<file path="config.mk">
export PLATFORM = ihp-sg13g2
export DESIGN_NAME = alu_ripple_adder_seq
export DESIGN_NICKNAME = d
export VERILOG_FILES = /design/src/rtl/alu_pkg.sv /design/src/rtl/ripple_slice.sv /design/src/rtl/alu_ripple_adder_seq.sv
export SDC_FILE = /design/constraint.sdc
export NUM_CORES = 1
export LEC_CHECK = 0
export ABC_CLOCK_PERIOD_IN_PS = 1870
export BUFFER_PORTS_ARGS = -buffer_cell sg13g2_buf_2
export CAP_MARGIN = 10
export CORE_MARGIN = 22
export CORE_UTILIZATION = 49
export DETAILED_ROUTE_END_ITERATION = 10
export GPL_ROUTABILITY_DRIVEN = 0
export PLACE_DENSITY = 0.72
export RECOVER_POWER = 100
export SLEW_MARGIN = 5
export SYNTH_ARGS = -nofsm -noshare
export SYNTH_HDL_FRONTEND = slang
export SYNTH_SLANG_ARGS = --single-unit
</file>
<file path="constraint.sdc">
create_clock -name clk -period 1.87 [get_ports clk]
set_input_delay 0.0935 -clock clk [delete_from_list [all_inputs] [get_ports clk]]
set_output_delay 0.0935 -clock clk [all_outputs]
set_load 0.02 [all_outputs]
</file>
<file path="src/rtl/alu_pkg.sv">
`default_nettype none
// ============================================================================
// Module   : alu_pkg
// Brief    : Shared types and sizing helpers for the sequential ripple adder.
// Revision : 1.0 - initial release
// ============================================================================
package alu_pkg;

    localparam int c_DEFAULT_WIDTH          = 8;
    localparam int c_DEFAULT_BITS_PER_CYCLE = 1;

    typedef enum logic [1:0] {
        IDLE = 2'd0,
        RUN  = 2'd1,
        DONE = 2'd2
    } adder_state_t;

    // Slice index counter width; a single-slice adder still needs one bit.
    function automatic int cnt_width(input int width, input int bits_per_cycle);
        int n;
        n = width / bits_per_cycle;
        return (n > 1) ? $clog2(n) : 1;
    endfunction

endpackage
`default_nettype wire

</file>
<file path="src/rtl/ripple_slice.sv">
`default_nettype none
// ============================================================================
// Module   : ripple_slice
// Brief    : Combinational W-bit full-adder chain; cout is bit W of the sum.
// Revision : 1.0 - initial release
// ============================================================================
module ripple_slice #(
    parameter int W = 1
) (
    input  logic [W-1:0] b,
    input  logic [W-1:0] c,
    input  logic         cin,
    output logic [W-1:0] s,
    output logic         cout
);

    logic [W:0] w_carry;

    assign w_carry[0] = cin;

    for (genvar i = 0; i < W; i++) begin : g_bit
        assign s[i]         = b[i] ^ c[i] ^ w_carry[i];
        assign w_carry[i+1] = (b[i] & c[i]) | (w_carry[i] & (b[i] ^ c[i]));
    end

    assign cout = w_carry[W];

endmodule
`default_nettype wire

</file>
<file path="src/rtl/alu_ripple_adder_seq.sv">
`default_nettype none
// ============================================================================
// Module   : alu_ripple_adder_seq
// Brief    : Multi-cycle ripple-carry adder resolving BITS_PER_CYCLE bits/clock.
// Revision : 1.0 - initial release
// ============================================================================
module alu_ripple_adder_seq
    import alu_pkg::*;
#(
    parameter int WIDTH          = c_DEFAULT_WIDTH,
    parameter int BITS_PER_CYCLE = c_DEFAULT_BITS_PER_CYCLE
) (
    input  logic             clk,
    input  logic             reset,
    input  logic             start,
    input  logic [WIDTH-1:0] b,
    input  logic [WIDTH-1:0] c,
    input  logic             carry_in,
    output logic             busy,
    output logic             done,
    output logic [WIDTH-1:0] sum,
    output logic             carry,
    output logic             zero,
    output logic             sign
);

    localparam int c_N     = WIDTH / BITS_PER_CYCLE;
    localparam int c_CNT_W = cnt_width(WIDTH, BITS_PER_CYCLE);

    if (WIDTH < 2 || BITS_PER_CYCLE < 1 || (WIDTH % BITS_PER_CYCLE) != 0) begin : g_bad_params
        $error("alu_ripple_adder_seq: WIDTH must be >= 2 and divisible by BITS_PER_CYCLE");
    end

    adder_state_t r_state;
    adder_state_t w_next_state;

    logic [c_CNT_W-1:0]        r_idx;
    logic [WIDTH-1:0]          r_b;
    logic [WIDTH-1:0]          r_c;
    logic [WIDTH-1:0]          r_work;
    logic                      r_carry;
    logic [WIDTH-1:0]          r_sum;
    logic                      r_carry_out;
    logic                      r_zero;
    logic                      r_sign;

    logic [BITS_PER_CYCLE-1:0] w_b_slice;
    logic [BITS_PER_CYCLE-1:0] w_c_slice;
    logic [BITS_PER_CYCLE-1:0] w_s_slice;
    logic                      w_cout;
    logic                      w_last;
    logic [WIDTH-1:0]          w_final;

    always_comb begin
        w_b_slice = '0;
        w_c_slice = '0;
        for (int k = 0; k < c_N; k++) begin
            if (r_idx == c_CNT_W'(k)) begin
                w_b_slice = r_b[k*BITS_PER_CYCLE +: BITS_PER_CYCLE];
                w_c_slice = r_c[k*BITS_PER_CYCLE +: BITS_PER_CYCLE];
            end
        end
    end

    ripple_slice #(
        .W (BITS_PER_CYCLE)
    ) u_slice (
        .b    (w_b_slice),
        .c    (w_c_slice),
        .cin  (r_carry),
        .s    (w_s_slice),
        .cout (w_cout)
    );

    assign w_last = (r_idx == c_CNT_W'(c_N - 1));

    // The last slice is always the top one, so splice it onto the working sum.
    always_comb begin
        w_final = r_work;
        w_final[WIDTH-1 -: BITS_PER_CYCLE] = w_s_slice;
    end

    always_comb begin
        w_next_state = r_state;
        unique case (r_state)
            IDLE:    if (start)  w_next_state = RUN;
            RUN:     if (w_last) w_next_state = DONE;
            DONE:    w_next_state = IDLE;
            default: w_next_state = IDLE;
        endcase
    end

    always_ff @(posedge clk) begin
        if (reset) begin
            r_state <= IDLE;
        end else begin
            r_state <= w_next_state;
        end
    end

    // Results are loaded on the edge into DONE so they are valid with done.
    always_ff @(posedge clk) begin
        if (reset) begin
            r_idx       <= '0;
            r_b         <= '0;
            r_c         <= '0;
            r_work      <= '0;
            r_carry     <= 1'b0;
            r_sum       <= '0;
            r_carry_out <= 1'b0;
            r_zero      <= 1'b0;
            r_sign      <= 1'b0;
        end else begin
            case (r_state)
                IDLE: begin
                    if (start) begin
                        r_b     <= b;
                        r_c     <= c;
                        r_carry <= carry_in;
                        r_idx   <= '0;
                        r_work  <= '0;
                    end
                end
                RUN: begin
                    for (int k = 0; k < c_N; k++) begin
                        if (r_idx == c_CNT_W'(k)) begin
                            r_work[k*BITS_PER_CYCLE +: BITS_PER_CYCLE] <= w_s_slice;
                        end
                    end
                    r_carry <= w_cout;
                    r_idx   <= r_idx + 1'b1;
                    if (w_last) begin
                        r_sum       <= w_final;
                        r_carry_out <= w_cout;
                        r_zero      <= (w_final == '0);
                        r_sign      <= w_final[WIDTH-1];
                    end
                end
                default: ;
            endcase
        end
    end

    assign busy  = (r_state == RUN);
    assign done  = (r_state == DONE);
    assign sum   = r_sum;
    assign carry = r_carry_out;
    assign zero  = r_zero;
    assign sign  = r_sign;

endmodule
`default_nettype wire

</file>
<file path="ihp-sg13g2_excerpts/config.mk">
# From ihp-sg13g2/config.mk (excerpt)
# The design's config.mk overrides what is set with ?=.
export DONT_USE_CELLS += \
sg13g2_lgcp_1 \
sg13g2_sighold \
sg13g2_slgcp_1 \
sg13g2_dfrbp_2
export MIN_ROUTING_LAYER    ?= Metal2
export MAX_ROUTING_LAYER    ?= Metal5
</file>
<file path="ihp-sg13g2_excerpts/tech.lef">
# From ihp-sg13g2/lef/sg13g2_tech.lef (excerpt)
LAYER Metal1
  TYPE ROUTING ;
  DIRECTION HORIZONTAL ;
  PITCH 0.42 ;
  WIDTH 0.16 ;
END Metal1
LAYER Metal2
  TYPE ROUTING ;
  DIRECTION VERTICAL ;
  PITCH 0.48 ;
  WIDTH 0.20 ;
END Metal2
LAYER Metal3
  TYPE ROUTING ;
  DIRECTION HORIZONTAL ;
  PITCH 0.42 ;
  WIDTH 0.20 ;
END Metal3
LAYER Metal4
  TYPE ROUTING ;
  DIRECTION VERTICAL ;
  PITCH 0.48 ;
  WIDTH 0.20 ;
END Metal4
LAYER Metal5
  TYPE ROUTING ;
  DIRECTION HORIZONTAL ;
  PITCH 0.42 ;
  WIDTH 0.20 ;
END Metal5
# From ihp-sg13g2/lef/sg13g2_stdcell.lef (excerpt)
SITE CoreSite
  CLASS CORE ;
  SIZE 0.48 BY 3.78 ;
END CoreSite
</file>
<file path="ihp-sg13g2_excerpts/setRC.tcl">
# From ihp-sg13g2/setRC.tcl (excerpt)
# kohm/um and pF/um, for estimates until the routed wires are extracted.
set_layer_rc -layer Metal2 -resistance 2.53519E-03 -capacitance 1.69121E-04
set_layer_rc -layer Metal3 -resistance 1.54329E-03 -capacitance 1.82832E-04
set_layer_rc -layer Metal4 -resistance 6.31424E-04 -capacitance 1.66454E-04
set_layer_rc -layer Metal5 -resistance 6.84051E-04 -capacitance 8.57431E-05
set_wire_rc -signal -resistance 2.07259E-03 -capacitance 1.73072E-04
set_wire_rc -clock -resistance 2.48603E-03 -capacitance 1.44812E-04
</file>
<file path="ihp-sg13g2_excerpts/cells.lib">
/* Excerpt of the cell library that the flow read, with its values unchanged. Cells: for some kinds
   of gate, the type with the most total area after synthesis (run 1). Some cells of the worst setup
   path after synthesis (run 1) are included. Delay tables are given for some arcs of that path, cut
   to the rows and columns near its slews and loads. Of an arc's conditions, only those that set its
   delay on the path are kept. The other tables are samples, cut to their first index points. Other
   cells, attributes and tables are omitted. */
/* ihp-sg13g2/lib/sg13g2_stdcell_typ_1p20V_25C.lib */
library (sg13g2_stdcell_typ_1p20V_25C) {
  delay_model : table_lookup;
  capacitive_load_unit (1,pf);
  leakage_power_unit : "1pW";
  time_unit : "1ns";
  voltage_unit : "1V";
  nom_temperature : 25;
  nom_voltage : 1.2;
  operating_conditions (sg13g2_stdcell_typ_1p20V_25C) {
    process : 1;
    temperature : 25;
    voltage : 1.2;
  }
  power_lut_template (POWER_7x7ds1) {
    variable_1 : input_transition_time;
    variable_2 : total_output_net_capacitance;
  }
  lu_table_template (TIMING_DELAY_7x7ds1) {
    variable_1 : input_net_transition;
    variable_2 : total_output_net_capacitance;
  }
  power_lut_template (passive_POWER_7x1ds1) {
    variable_1 : input_transition_time;
  }
  cell (sg13g2_a21oi_1) {
    area : 9.072;
    cell_leakage_power : 114.477;
    pin (Y) {
      direction : "output";
      function : "!((A1*A2)+B1)";
    }
    pin (A1) {
      direction : "input";
      capacitance : 0.00301392;
    }
    pin (A2) {
      direction : "input";
      capacitance : 0.00304949;
    }
    pin (B1) {
      direction : "input";
      capacitance : 0.00287829;
    }
  }
  cell (sg13g2_a221oi_1) {
    area : 14.5152;
    pin (Y) {
      direction : "output";
      function : "!((A1*A2)+(B1*B2)+C1)";
      timing () {
        related_pin : "A2";
        timing_sense : negative_unate;
        timing_type : combinational;
        when : "(A1 * B1 * !B2 * !C1)";
        cell_rise (TIMING_DELAY_7x7ds1) {
          index_1 ("0.0186, 0.0966");
          index_2 ("0.001, 0.0234");
          values ( \
            "0.118621, 0.318279", \
            "0.148888, 0.349803" \
          );
        }
      }
    }
    pin (A1) {
      direction : "input";
      capacitance : 0.00296655;
    }
    pin (A2) {
      direction : "input";
      capacitance : 0.00300247;
    }
    pin (B1) {
      direction : "input";
      capacitance : 0.00292453;
    }
    pin (B2) {
      direction : "input";
      capacitance : 0.00302059;
    }
    pin (C1) {
      direction : "input";
      capacitance : 0.0028559;
    }
  }
  cell (sg13g2_dfrbpq_1) {
    area : 48.9888;
    cell_leakage_power : 510.516;
    pin (Q) {
      direction : "output";
      function : "IQ";
      timing () {
        related_pin : "CLK";
        timing_sense : non_unate;
        timing_type : rising_edge;
        cell_rise (TIMING_DELAY_7x7ds1) {
          index_1 ("0.0186, 0.0966, 0.174");
          index_2 ("0.001, 0.0234");
          values ( \
            "0.156312, 0.221556", \
            "0.193883, 0.259702", \
            "0.219552, 0.28525" \
          );
        }
      }
    }
    pin (CLK) {
      direction : "input";
      capacitance : 0.00276968;
      internal_power () {
        rise_power (passive_POWER_7x1ds1) {
          index_1 ("0.0186, 0.0966, 0.174");
          values ( \
            "0.0110468, 0.0106605, 0.0106869" \
          );
        }
      }
    }
    pin (D) {
      direction : "input";
      capacitance : 0.00141962;
    }
    pin (RESET_B) {
      direction : "input";
      capacitance : 0.00508666;
    }
    ff (IQ,IQN) {
      clear : "RESET_B'";
      clocked_on : "CLK";
      next_state : "D";
    }
  }
  cell (sg13g2_mux2_1) {
    area : 18.144;
    cell_leakage_power : 246.339;
    pin (X) {
      direction : "output";
      function : "(!S*A0)+(S*A1)";
      timing () {
        related_pin : "S";
        timing_sense : negative_unate;
        timing_type : combinational;
        when : "(A0 * !A1)";
        cell_fall (TIMING_DELAY_7x7ds1) {
          index_1 ("0.0186, 0.0966");
          index_2 ("0.001, 0.0234");
          values ( \
            "0.138607, 0.204684", \
            "0.171992, 0.237997" \
          );
        }
      }
    }
    pin (A0) {
      direction : "input";
      capacitance : 0.00278055;
    }
    pin (A1) {
      direction : "input";
      capacitance : 0.00288461;
    }
    pin (S) {
      direction : "input";
      capacitance : 0.00505031;
    }
  }
  cell (sg13g2_nand2_1) {
    area : 7.2576;
    cell_leakage_power : 81.2456;
    pin (Y) {
      direction : "output";
      function : "!(A*B)";
      internal_power () {
        related_pin : "B";
        rise_power (POWER_7x7ds1) {
          index_1 ("0.0186, 0.0966, 0.174");
          index_2 ("0.001, 0.0234");
          values ( \
            "0.00191815, 0.00206323", \
            "0.00176814, 0.00192937", \
            "0.00188254, 0.00186873" \
          );
        }
      }
    }
    pin (A) {
      direction : "input";
      capacitance : 0.00288593;
    }
    pin (B) {
      direction : "input";
      capacitance : 0.00297812;
    }
  }
  cell (sg13g2_nand4_1) {
    area : 10.8864;
    pin (Y) {
      direction : "output";
      function : "!(A*B*C*D)";
      timing () {
        related_pin : "D";
        timing_sense : negative_unate;
        timing_type : combinational;
        cell_fall (TIMING_DELAY_7x7ds1) {
          index_1 ("0.174, 0.3294");
          index_2 ("0.001, 0.0234");
          values ( \
            "0.1265, 0.313436", \
            "0.15249, 0.354015" \
          );
        }
      }
    }
    pin (A) {
      direction : "input";
      capacitance : 0.00287103;
    }
    pin (B) {
      direction : "input";
      capacitance : 0.00301034;
    }
    pin (C) {
      direction : "input";
      capacitance : 0.00302907;
    }
    pin (D) {
      direction : "input";
      capacitance : 0.00299934;
    }
  }
}
</file>
Word level (Yosys, flattened, before mapping)
Index checks and enable logic that the tools add are counted.

Word-level logic and storage cells: 87. Output and inout bits: 13. Input port bits: 20. Bits in registers: 40.

Equality and inequality tests: 18. Add/sub/neg operators: 1. Bitwise logic cells: 5. Muxes and demuxes: 32. Reductions and logical operators: 15.

Operators with widths (count): 1-bit two-way mux (24); 3-bit AND reduction (7); 2-bit by 1-bit inequality test with 1-bit output, second input constant (8); 7-bit case mux with 2 select lines (1); 3-bit == test, second input constant (4); 8-bit zero test (1); 2-bit AND reduction (4); 7-bit two-way mux (1); 3-bit by 2-bit == test with 1-bit output, second input constant (2); 3-bit case mux with 2 select lines (1); 2-bit two-way mux (2); 2-bit case mux with 2 select lines (1); 3-bit by 1-bit adder with 3-bit output, second input constant (1); 3-bit by 1-bit == test with 1-bit output, second input constant (1); 3-bit zero test (1); 3-bit two-way mux (1); 1-bit AND (2); 2-bit by 1-bit == test with 1-bit output, second input constant (1); 2-bit == test, second input constant (1); 2-bit zero test (1); 2-bit inequality test, second input constant (1); 1-bit case mux with 2 select lines (1); 2-bit nonzero test (1); 1-bit bitwise XOR (2); 1-bit OR (1).

Longest topological paths before layout
Gate-level depths: netlist (run 1).

Depth after elaboration: 13. Mapped depth: 8. Mapped depth without buffers: 8.

Hierarchy
From an unflattened synthesis (run 1), not the netlist that was laid out.

Cell total of the unflattened synthesis: 219. Area total of the unflattened synthesis: 3597.4 um^2.

By module, submodules not included: alu_ripple_adder_seq (area each 3544.8 um^2, instances 1, seq. area each 1910.6 um^2, cells each 214); ripple_slice (area each 52.6 um^2, instances 1, seq. area each 0.0 um^2, cells each 5).

Worst setup path before layout (run 1)
Ideal clock, no wire load.

Kind: register to register. Start: register r_idx[2]. End: register r_work[2]. Path buffers: 1. Data arrival time: 1361 ps. Stages on the path, launching flop included: 8. Required time: 1739 ps. Path slack: 378 ps. Library setup time: 131 ps. Period minus slack after synthesis: 1492 ps. Cells stage by stage: dfrbpq_1 -> buf_16 -> mux2_1 -> mux2_1 -> a221oi_1 -> xnor2_1 -> nand4_1 -> o21ai_1.

Longest elaborated chain between the ends: 13. Elaborated cells on any way between the ends: 30. Those cells by class: 8 x eq/ne; 18 x mux; 2 x bitwise; 2 x reduce/logical.

RTL lines: start: declaration (line alu_ripple_adder_seq.sv:37) `logic [c_CNT_W-1:0] r_idx;`; start signal: assignment (line alu_ripple_adder_seq.sv:131) `r_idx <= r_idx + 1'b1;`; 3-bit zero test (line alu_ripple_adder_seq.sv:58) `if (r_idx == c_CNT_W'(k)) begin`; 1-bit two-way mux (8 in a row) (line alu_ripple_adder_seq.sv:58); 1-bit bitwise XOR (2 in a row) (line ripple_slice.sv:22) `assign s[i] = b[i] ^ c[i] ^ w_carry[i];`; 1-bit two-way mux (line alu_ripple_adder_seq.sv:126) `if (r_idx == c_CNT_W'(k)) begin`; 7-bit case mux with 2 select lines (line alu_ripple_adder_seq.sv:114) `case (r_state)`; end signal: indexed assignment (line alu_ripple_adder_seq.sv:127) `r_work[k*BITS_PER_CYCLE +: BITS_PER_CYCLE] <= w_s_slice;`; end: declaration (line alu_ripple_adder_seq.sv:40) `logic [WIDTH-1:0] r_work;`.

Several ways; a longest one is shown, not always the timed one. The select of a mux whose other input is x is not followed. A chain may end at the register's enable or synchronous reset.

Final worst setup path (run 1)
Start: register r_idx[1]. End: register r_work[5].

Same word-level chain as after synthesis.

Cells and area after synthesis (run 1), for the excerpt's cell types
Instances and area: dfrbpq_1 (count 39, total area 1910.6 um^2); nand2_1 (count 52, total area 377.4 um^2); a21oi_1 (count 37, total area 335.7 um^2); mux2_1 (count 8, total area 145.2 um^2); a221oi_1 (count 2, total area 29.0 um^2); nand4_1 (count 2, total area 21.8 um^2); other types (19) (count 88, total area 807.2 um^2); all cells (count 228, total area 3626.8 um^2).

Slew, load and delay along the worst setup path after synthesis (run 1)
Ideal clock, no wire load.

Kind: register to register. Clock arrival at the launching flip-flop: 0.0000 ns.

Arc by arc: dfrbpq_1 (arc CLK -> Q, edge in and out rise -> rise, input slew 0.0000 ns, load 0.0173 pF, arc delay 0.1948 ns, arrival at the output 0.1948 ns); buf_16 (arc A -> X, edge in and out rise -> rise, input slew 0.0798 ns, load 0.0341 pF, arc delay 0.0922 ns, arrival at the output 0.2870 ns); mux2_1 (arc S -> X, edge in and out rise -> fall, input slew 0.0252 ns, load 0.0027 pF, arc delay 0.1466 ns, arrival at the output 0.4336 ns); mux2_1 (arc A0 -> X, edge in and out fall -> fall, input slew 0.0347 ns, load 0.0030 pF, arc delay 0.1102 ns, arrival at the output 0.5438 ns); a221oi_1 (arc A2 -> Y, edge in and out fall -> rise, input slew 0.0353 ns, load 0.0152 pF, arc delay 0.2519 ns, arrival at the output 0.7957 ns); xnor2_1 (arc A -> Y, edge in and out rise -> rise, input slew 0.2567 ns, load 0.0250 pF, arc delay 0.2822 ns, arrival at the output 1.0779 ns); nand4_1 (arc D -> Y, edge in and out rise -> fall, input slew 0.2498 ns, load 0.0063 pF, arc delay 0.1852 ns, arrival at the output 1.2630 ns); o21ai_1 (arc A2 -> Y, edge in and out fall -> rise, input slew 0.1223 ns, load 0.0014 pF, arc delay 0.0978 ns, arrival at the output 1.3609 ns).

Data arrival time: 1.3609 ns. Required time: 1.7388 ns. Path slack: 0.3780 ns.

==> flow_metrics.tcl, run 1 <==
set metrics [dict create \
    core_area_um2 7150 \
    drv_fanout 0 \
    critPathMaxFanout 8 \
    start_util_pct 50.8 \
    fillers 410 \
    min_path_type "in -> reg" \
    die_w_um 130 \
    worst-setup-path-type "reg -> reg" \
    dp_hpwl_um 5030 \
    fin_nets 334 \
    cp-start-kind "flip-flop" \
    finalHoldViolCount 0 \
    ctsHoldBuffers 0 \
    crit_arrival_ns 1.75 \
    pwr_density_cell_nw_per_um2 381 \
    grtUsagemetal2_pct 13.2 \
    numCtsBuffers 9 \
    synth_comb_area_leader "simple AND/OR/NAND/NOR gates" \
    cp-end-kind "flip-flop" \
    avgSynthCellArea_um2 15.9 \
    drv_slew 0 \
    timing.critical_path.mode_cell "mux2_1" \
    ir_drop_uv 2790 \
    final.min_clock_period_ns 1.65 \
    hold_slack_ns 0.0329 \
    grt_use_total_pct 5.51 \
    slowest_delay_ns 0.33 \
    nWellTaps 0 \
    synthMuxAreaShare_pct 5.05 \
    synth_compound_area_share_pct 15.0 \
    ant_nets 0 \
    status "finished, final reports clean" \
    postCtsSetupBuffers 0 \
    seq_area_frac_synth_pct 52.7 \
    viasPerCell 5.36 \
    cpMaxStageDelayCell "a221oi_1" \
    busiest_layer "Metal2" \
    port_buffers 32 \
    multi_input_area_um2 1540 \
    cts-resized-gates 0 \
    leakagePower_nw 189 \
    die_h_um 130 \
    yosys_warnings 1 \
    ys_types 25 \
    final.setup_skew_ns 0.00278 \
    synthXorXnorAreaFrac_pct 0.800 \
    antenna_found_initial 0 \
    dp_slack_ns 0.260 \
    wl_um 6310 \
    cts_tree "done" \
    syn_area_um2 3630 \
    seq_area_um2 1910 \
    use_metal3_pct 9.33 \
    yosys_register_bits 39 \
    grt_overflow 0 \
    cts-htree-levels 3 \
    syn2layout_area_growth_pct 18.6 \
    max_freq_mhz 606 \
    synth_cells 228 \
    r2r_cells 7 \
    vias 1679 \
    finalCritPeriodShare_pct 88.3 \
    max_slew_margin_pct 78.8 \
    grt_max_degree 9 \
    drive_above_1_share_pct 8.95 \
    cts_root_buffer "buf_4" \
    rows 22 \
    min_path_cells 3 \
    num_antenna_cells 0 \
    crit_chain "mux2_1 > mux2_1 > a221oi_1 > xnor2_1 > buf_1 > nand3_1 > a21oi_1" \
    post-route-worst-setup-slack_ns 0.220 \
    tightest_slew_ns 0.532 \
    synthSimpleGateAreaFrac_pct 21.6 \
    path_clk_slew_ns 0.04 \
    dieArea_um2 16900 \
    wl_per_cell_um 20.2 \
    cts.sinks 39 \
    gr-usage-metal4_pct 0 \
    utilization_pct 60.2 \
    pin_count 33 \
    clockBufferDepth 2 \
    fin_setup_tns_ns 0 \
    first_pass_iters 4 \
    clk_latency_ns 0.23 \
    post-route-drc-count 0 \
    drtIter0Drc 50 \
    timing.critical_path.required_ns 1.97 \
    grt_pass1_wl_um 10500 \
    finalSetupViolations 0 \
    rsz0062_at_grt "no" \
    drv_cap 0 \
    grt_pass1_vias 1768 \
]
## cells in the final DEF, fill, tap and decap left out
| cell type | Yosys | final |
|---|---|---|
| nand2_1 | 52 | 52 |
| buf_1 | 10 | 30 |
| a221oi_1 | 2 | 2 |
| tiehi | 1 | 39 |
| nand2b_1 | 2 | 2 |
| nor4_1 | 1 | 1 |
| a22oi_1 | 5 | 5 |
| mux2_1 | 8 | 8 |
| nor2b_1 | 7 | 7 |
| dfrbpq_1 | 39 | 39 |
| nor3_1 | 6 | 6 |
| xnor2_1 | 1 | 1 |
| a21oi_1 | 37 | 37 |
| a21o_1 | 2 | 2 |
| or2_1 | 2 | 2 |
| nor2_1 | 20 | 20 |
| o21ai_1 | 11 | 11 |
| nand4_1 | 2 | 2 |
| mux4_1 | 1 | 1 |
| buf_4 | 0 | 9 |
| nand3_1 | 6 | 6 |
| xor2_1 | 1 | 1 |
| buf_2 | 1 | 19 |
| and2_1 | 2 | 2 |
| inv_1 | 8 | 9 |
## worst paths after layout
check	startpoint	to	slack, ns
worst min-delay path	b[1]	r_b[1]	0.03
worst max-delay path	r_idx[1]	r_work[5]	0.22
worst min register to register	sum[4]	sum[4]	0.30
worst max register to register	r_idx[1]	r_work[5]	0.22
## sequential cells by signal, indices dropped and copies added (netlist names)
signal   count
r_carry      1
r_b          8
r_c          8
carry        1
r_idx        3
r_work       7
r_state      2
sum          8
zero         1
## cell type report
cell class / instances / share of cell area [%]
sequential: 39 / 44.4
multi-input combinational: 168 / 35.8
timing repair buffer: 49 / 9.07
tie: 39 / 6.58
clock buffer: 9 / 3.04
inverter: 8 / 1.01
clock inverter: 1 / 0.127
## routing by layer
layer   part of all wire [%]  routed length, um
Metal2                    51               3230
Metal3                    48               3000
Metal4                   1.2                 77
Metal5                     0                  0
## where the power goes
group	total, mW	switching, mW	internal (mW)
Sequential	1.17	0.0130	1.16
Combinational	0.116	0.0695	0.0466
Clock	0.353	0.175	0.178
Total	1.64	0.258	1.38
## logic make-up after synthesis
group | count (synthesis)
other cells | 1
flops | 39
mux | 9
compound gates | 57
simple gates | 100
xor+xnor | 2
buf+inv | 20
## synth_stat cells
cell type | instances | area, um^2
buf_2 | 1 | 9.07
and2_1 | 2 | 18.1
buf_16 | 1 | 45.4
xnor2_1 | 1 | 14.5
a21oi_1 | 37 | 336
inv_1 | 8 | 43.5
mux4_1 | 1 | 38.1
nor2b_1 | 7 | 63.5
buf_1 | 10 | 72.6
a221oi_1 | 2 | 29.0
nor2_1 | 20 | 145
tiehi | 1 | 7.26
nor4_1 | 1 | 10.9
nand4_1 | 2 | 21.8
nor3_1 | 6 | 54.4
nand3_1 | 6 | 54.4
dfrbpq_1 | 39 | 1910
xor2_1 | 1 | 14.5
nand2_1 | 52 | 377
mux2_1 | 8 | 145
or2_1 | 2 | 18.1
nand2b_1 | 2 | 18.1
o21ai_1 | 11 | 99.8
a21o_1 | 2 | 25.4
a22oi_1 | 5 | 54.2
## critical path: cells and delay by family (launching register included)
kind                      cells  cell delay, ns
muxes                         2            0.31
and+or+nand+nor               1            0.09
buffers and inverters         1            0.16
xor gates and xnor gates      1            0.28
AOI/OAI and AO/OA             2            0.41
DFF                           1            0.26
## stage by stage
step	cells	instance area, um^2	total power [mW]
2_1_floorplan	266	3900	1.26
3_3_place_gp	303	4190	1.30
3_5_place_dp	303	4190	1.30
4_1_cts	313	4330	1.65
5_1_grt	313	4300	1.70
6_report	313	4300	1.64
No activity file was read; power rests on OpenSTA's default activity.
==> inputs of run 2 (changes only) <==
BUFFER_PORTS_ARGS = unset   (was -buffer_cell sg13g2_buf_2)
CTS_BUF_LIST = sg13g2_buf_8   (was unset)
DONT_BUFFER_PORTS = 1   (was unset)
PLACE_DENSITY = 0.67   (was 0.72)
TNS_END_PERCENT = 1   (was unset)
==> run 2 against run 1 <==
Compared with the run above:
- critical path depth increased by 1
- design area decreased by 3.2%
- clock power increased by 61%
- utilization decreased by 1.9 points
- flip-flop and latch count unchanged
- non-clock buffer count decreased by 28
- via count decreased by 4.1%
- final cell count decreased by 8.9%
==> flow_metrics.tcl, run 2 (same netlist as run 1, synthesis figures left out) <==
set metrics [dict create \
    status "finished, final reports clean" \
    switching_share_pct 15.9 \
    port_buffers 0 \
    dp_slack_ns 0.260 \
    cts-htree-levels 3 \
    start_util_pct 50.8 \
    final.setup_skew_ns 0.00249 \
    power_frac_clock_pct 30.7 \
    final.min_clock_period_ns 1.62 \
    crit_end "r_work[5]" \
    crit_arrival_ns 1.66 \
    core_area_um2 7150 \
    die_w_um 130 \
    finalSetupViolations 0 \
    drv_fanout 0 \
    tightest_slew_ns 0.356 \
    viasPerCell 5.65 \
    die_h_um 130 \
    layout_commonest_cell "nand2_1" \
    timing.critical_path.required_ns 1.91 \
    syn2layout_area_growth_pct 14.8 \
    layout_common_cells "nand2_1 (52), dfrbpq_1 (39), tiehi (39)" \
    r2r_end "r_work[5]" \
    drtIter0Drc 83 \
    post-route-drc-count 0 \
    rows 22 \
    place_inst 267 \
    worst-setup-path-type "reg -> reg" \
    path_clk_slew_ns 0.03 \
    grt_overflow 0 \
    cts-resized-gates 0 \
    fin_cells 285 \
    rrSetupSlack_ns 0.25 \
    wl_um 6550 \
    r2r_cells 8 \
    power_frac_comb_pct 5.8 \
    internal_power_mw 1.56 \
    postCtsSetupBuffers 0 \
    leakagePower_nw 201 \
    numCtsBuffers 9 \
    ctsHoldBuffers 2 \
    wl_per_cell_um 23.0 \
    cp-start-kind "flip-flop" \
    cp-end-kind "flip-flop" \
    pwr_density_cell_nw_per_um2 444 \
    p_switching_uw 294 \
    drive_above_1_share_pct 3.16 \
    rsz0062_at_grt "no" \
    clockBufferDepth 2 \
    grt_use_total_pct 5.65 \
    grt_pass1_wl_um 10500 \
    ir_drop_uv 5160 \
    ant_nets 0 \
    cts.sinks 39 \
    max_slew_margin_pct 85.8 \
    min_path_type "in -> reg" \
    first_pass_iters 4 \
    max_freq_mhz 616 \
    finalCritPeriodShare_pct 86.8 \
    crit_start "r_idx[2]" \
    drv_cap 0 \
    nWellTaps 0 \
    reg2reg_from "r_idx[2]" \
    fin_setup_tns_ns 0 \
    drv_slew 0 \
    num_antenna_cells 0 \
    power.share.sequential_pct 63.5 \
    cts_root_buffer "buf_8" \
    route.metal3.wl_um 2890 \
    vias 1611 \
    metal2_length_um 3410 \
    dp_hpwl_um 4740 \
    clk_latency_ns 0.17 \
    critPathMaxFanout 6 \
    wl_metal4_um 205 \
    finalHoldViolCount 0 \
    post-route-worst-setup-slack_ns 0.248 \
    antenna_found_initial 0 \
    fin_nets 306 \
    grt_max_degree 36 \
    dieArea_um2 16900 \
    pin_count 33 \
    grt_pass1_vias 1699 \
    cts_tree "done" \
]
==> run 2: stage by stage <==
stage / power (mW) / hold slack, ns / util, % / instance area (um^2)
after floorplan: 1.26 / 0.158 / - / 3900
after global placement: 1.28 / 0.169 / 54.2 / 3870
after detailed placement: 1.28 / 0.168 / 54.2 / 3870
after CTS: 1.86 / 0.0182 / 57.7 / 4120
after global routing: 1.92 / 0.0144 / 58.3 / 4160
final: 1.85 / 0.0294 / 58.3 / 4160
==> run 2: critical path, cell delays in order, from the launching register on <==
cell	delay [ns]
dfrbpq_1	0.22
buf_1	0.19
mux2_1	0.20
mux4_1	0.24
xor2_1	0.12
xnor2_1	0.13
buf_1	0.18
nand3_1	0.11
a21oi_1	0.09
==> run 2: metal layers <==
metal	GRT usage (%)	vias to the layer above	share of wire (%)
Metal1	-	883	-
Metal5	0	-	0.81
Metal4	0	6	3.1
Metal3	8.75	33	44
Metal2	14.6	689	52
==> run 2: how the worst min path moves through the flow <==
stage	startpoint	end	slack [ns]	cells after the start
2_1_floorplan	reset	r_state[1]	0.16	1
3_3_place_gp	reset	sum[6]	0.17	1
3_5_place_dp	reset	sum[6]	0.17	1
4_1_cts	c[3]	r_c[3]	0.02	2
5_1_grt	c[7]	r_c[7]	0.01	2
6_report	b[1]	r_b[1]	0.03	2
==> run 2: area by class of cell <==
class	instances	area, um^2
clock inverters	1	5.44
tie cells	39	283
clock buffers	9	212
flip-flops and latches	39	1910
inverters	8	43.5
fillers	399	2980
multi-input cells	168	1540
repair buffers	21	171
==> run 2: power groups by stage <==
stage	Clock (mW)	Sequential, mW	Combinational (mW)
after floorplan	0	1.18	0.0799
after global routing	0.621	1.18	0.122
after CTS	0.584	1.17	0.104
after detailed placement	0	1.18	0.0932
after global placement	0	1.18	0.0912
final	0.567	1.17	0.107
==> inputs of run 3 (changes only) <==
CELL_PAD_IN_SITES_DETAIL_PLACEMENT = 1   (was unset)
CELL_PAD_IN_SITES_GLOBAL_PLACEMENT = 2   (was unset)
CORE_UTILIZATION = 41   (was 49)
PLACE_DENSITY = unset   (was 0.67)
PLACE_DENSITY_LB_ADDON = 0.1   (was unset)
==> run 3 against run 2 <==
Compared with the run above:
- combinational power is 6% higher
- sequential share of layout area is 0.46 points lower
- design area is 1.0% higher
- via count is 0.19% higher
- non-clock buffer count is 3 higher
- largest cell class unchanged
- clock skew is 0.0014 ns lower
- first-iteration DRC count is 6.0% higher
- critical path depth stayed put
- sequential power hardly changed
- utilization is 8.7 points lower
==> flow_metrics.tcl, run 3 (same netlist as run 1, synthesis figures left out) <==
set metrics [dict create \
    status "finished, final reports clean" \
    cts.sinks 39 \
    timing.critical_path.required_ns 1.91 \
    leakagePower_nw 259 \
    dp_slack_ns 0.219 \
    busiest_layer "Metal2" \
    clockBufferDepth 2 \
    cp-start-kind "flip-flop" \
    core_area_um2 8490 \
    antenna_found_initial 0 \
    min_path_type "in -> reg" \
    viasPerCell 5.60 \
    fin_nets 309 \
    grt_overflow 0 \
    final.setup_skew_ns 0.00111 \
    utilization_pct 49.5 \
    power_frac_clock_pct 30.7 \
    drtIter0Drc 88 \
    cts-htree-levels 3 \
    clk_latency_ns 0.17 \
    first_pass_iters 4 \
    r2r_end "r_work[5]" \
    grt_max_degree 15 \
    stdcell_area_um2 4210 \
    cp-end-kind "flip-flop" \
    power_frac_comb_pct 6.1 \
    dieArea_um2 19100 \
    rsz0062_at_grt "no" \
    grt_pass1_vias 1761 \
    die_w_um 138 \
    tightest_slew_ns 0.471 \
    use_metal3_pct 9.02 \
    dp_hpwl_um 5300 \
    cts_root_buffer "buf_8" \
    drv_fanout 0 \
    switching_share_pct 16.1 \
    pin_count 33 \
    crit_start "r_idx[2]" \
    die_h_um 138 \
    finalCritPeriodShare_pct 88.7 \
    fillers 589 \
    cts_tree "done" \
    rrSetupSlack_ns 0.21 \
    numCtsBuffers 9 \
    p_switching_uw 300 \
    worst-setup-path-type "reg -> reg" \
    internal_power_mw 1.56 \
    postCtsSetupBuffers 0 \
    crit_arrival_ns 1.70 \
    start_util_pct 42.7 \
    cts-resized-gates 0 \
    grt_pass1_wl_um 11500 \
    post-route-drc-count 0 \
    num_antenna_cells 0 \
    max_freq_mhz 603 \
    syn2layout_area_growth_pct 16.0 \
    vias 1614 \
    drv_cap 0 \
    max_slew_margin_pct 81.2 \
    grt_use_total_pct 5.49 \
    layout_commonest_cell "nand2_1" \
    ant_nets 0 \
    fin_setup_tns_ns 0 \
    grtUsagemetal2_pct 13.5 \
    ir_drop_uv 2760 \
    power.share.sequential_pct 63.3 \
    r2r_cells 8 \
    crit_end "r_work[5]" \
    pwr_density_cell_nw_per_um2 442 \
    nWellTaps 0 \
    wl_um 7270 \
    final.min_clock_period_ns 1.66 \
    layout_common_cells "nand2_1 (52), dfrbpq_1 (39), tiehi (39)" \
    drive_above_1_share_pct 3.47 \
    drv_slew 0 \
    wl_per_cell_um 25.2 \
    rows 24 \
    post-route-worst-setup-slack_ns 0.211 \
    reg2reg_from "r_idx[2]" \
    port_buffers 0 \
    critPathMaxFanout 8 \
    path_clk_slew_ns 0.03 \
    gr-usage-metal4_pct 0 \
    finalHoldViolCount 0 \
    dpl_cell_area_um2 3890 \
    finalSetupViolations 0 \
]
==> run 3: cell count changes in the layout (fill, tap and decap cells not counted), sizes merged <==
cell and change:
buf +1, dlygate4sd3 +2
==> run 3: repair_timing <==
item                                    CTS  global route
hold endpoints to repair                 12             0
hold buffers                              4             0
endpoints found under the setup margin    0             0
==> run 3: power groups by stage <==
stage                     clock network (mW)  registers, mW  logic [mW]
after floorplan                            0           1.18      0.0799
after detailed placement                   0           1.19      0.0966
after CTS                              0.582           1.18       0.110
after global routing                   0.621           1.18       0.130
after global placement                     0           1.19      0.0941
final                                  0.570           1.18       0.113
==> run 3: layer usage <==
layer	vias up	wire (um)
Metal5	-	0
Metal4	0	15
Metal3	6	3400
Metal2	722	3860
Metal1	886	-
==> run 3: layout make-up <==
cell class                      count  area [um^2]  area share [%]
Timing Repair Buffer               24          212            5.05
Tie cell                           39          283            6.73
Inverter                            8         43.5            1.04
Multi-Input combinational cell    168         1540            36.6
Sequential cell                    39         1910            45.4
Clock inverter                      1         5.44           0.129
Clock buffer                        9          212            5.05
==> run 3: how the worst min path moves through the flow <==
stage               start         end  slack (ns)  cells past startpoint
floorplan           reset  r_state[1]        0.16                      1
global placement    reset      sum[6]        0.17                      1
detailed placement  reset      sum[6]        0.17                      1
CTS                  c[6]      r_c[6]        0.02                      2
global route         b[1]      r_b[1]        0.02                      2
finish               c[6]      r_c[6]        0.03                      2
==> run 3: critical path: stages (launching register included) <==
cell and delay (ns):
dfrbpq_1 0.26, buf_2 0.15, mux2_1 0.17, mux4_1 0.24, xor2_1 0.12, xnor2_1 0.21
buf_1 0.17, nand3_1 0.10, a21oi_1 0.11
==> run 3: per-stage QoR <==
step	power, mW	hold slack [ns]	std cells
6_report	1.86	0.0282	288
5_1_grt	1.93	0.0169	288
4_1_cts	1.87	0.0209	283
3_5_place_dp	1.28	0.166	269
3_3_place_gp	1.28	0.165	269
2_1_floorplan	1.26	0.158	266
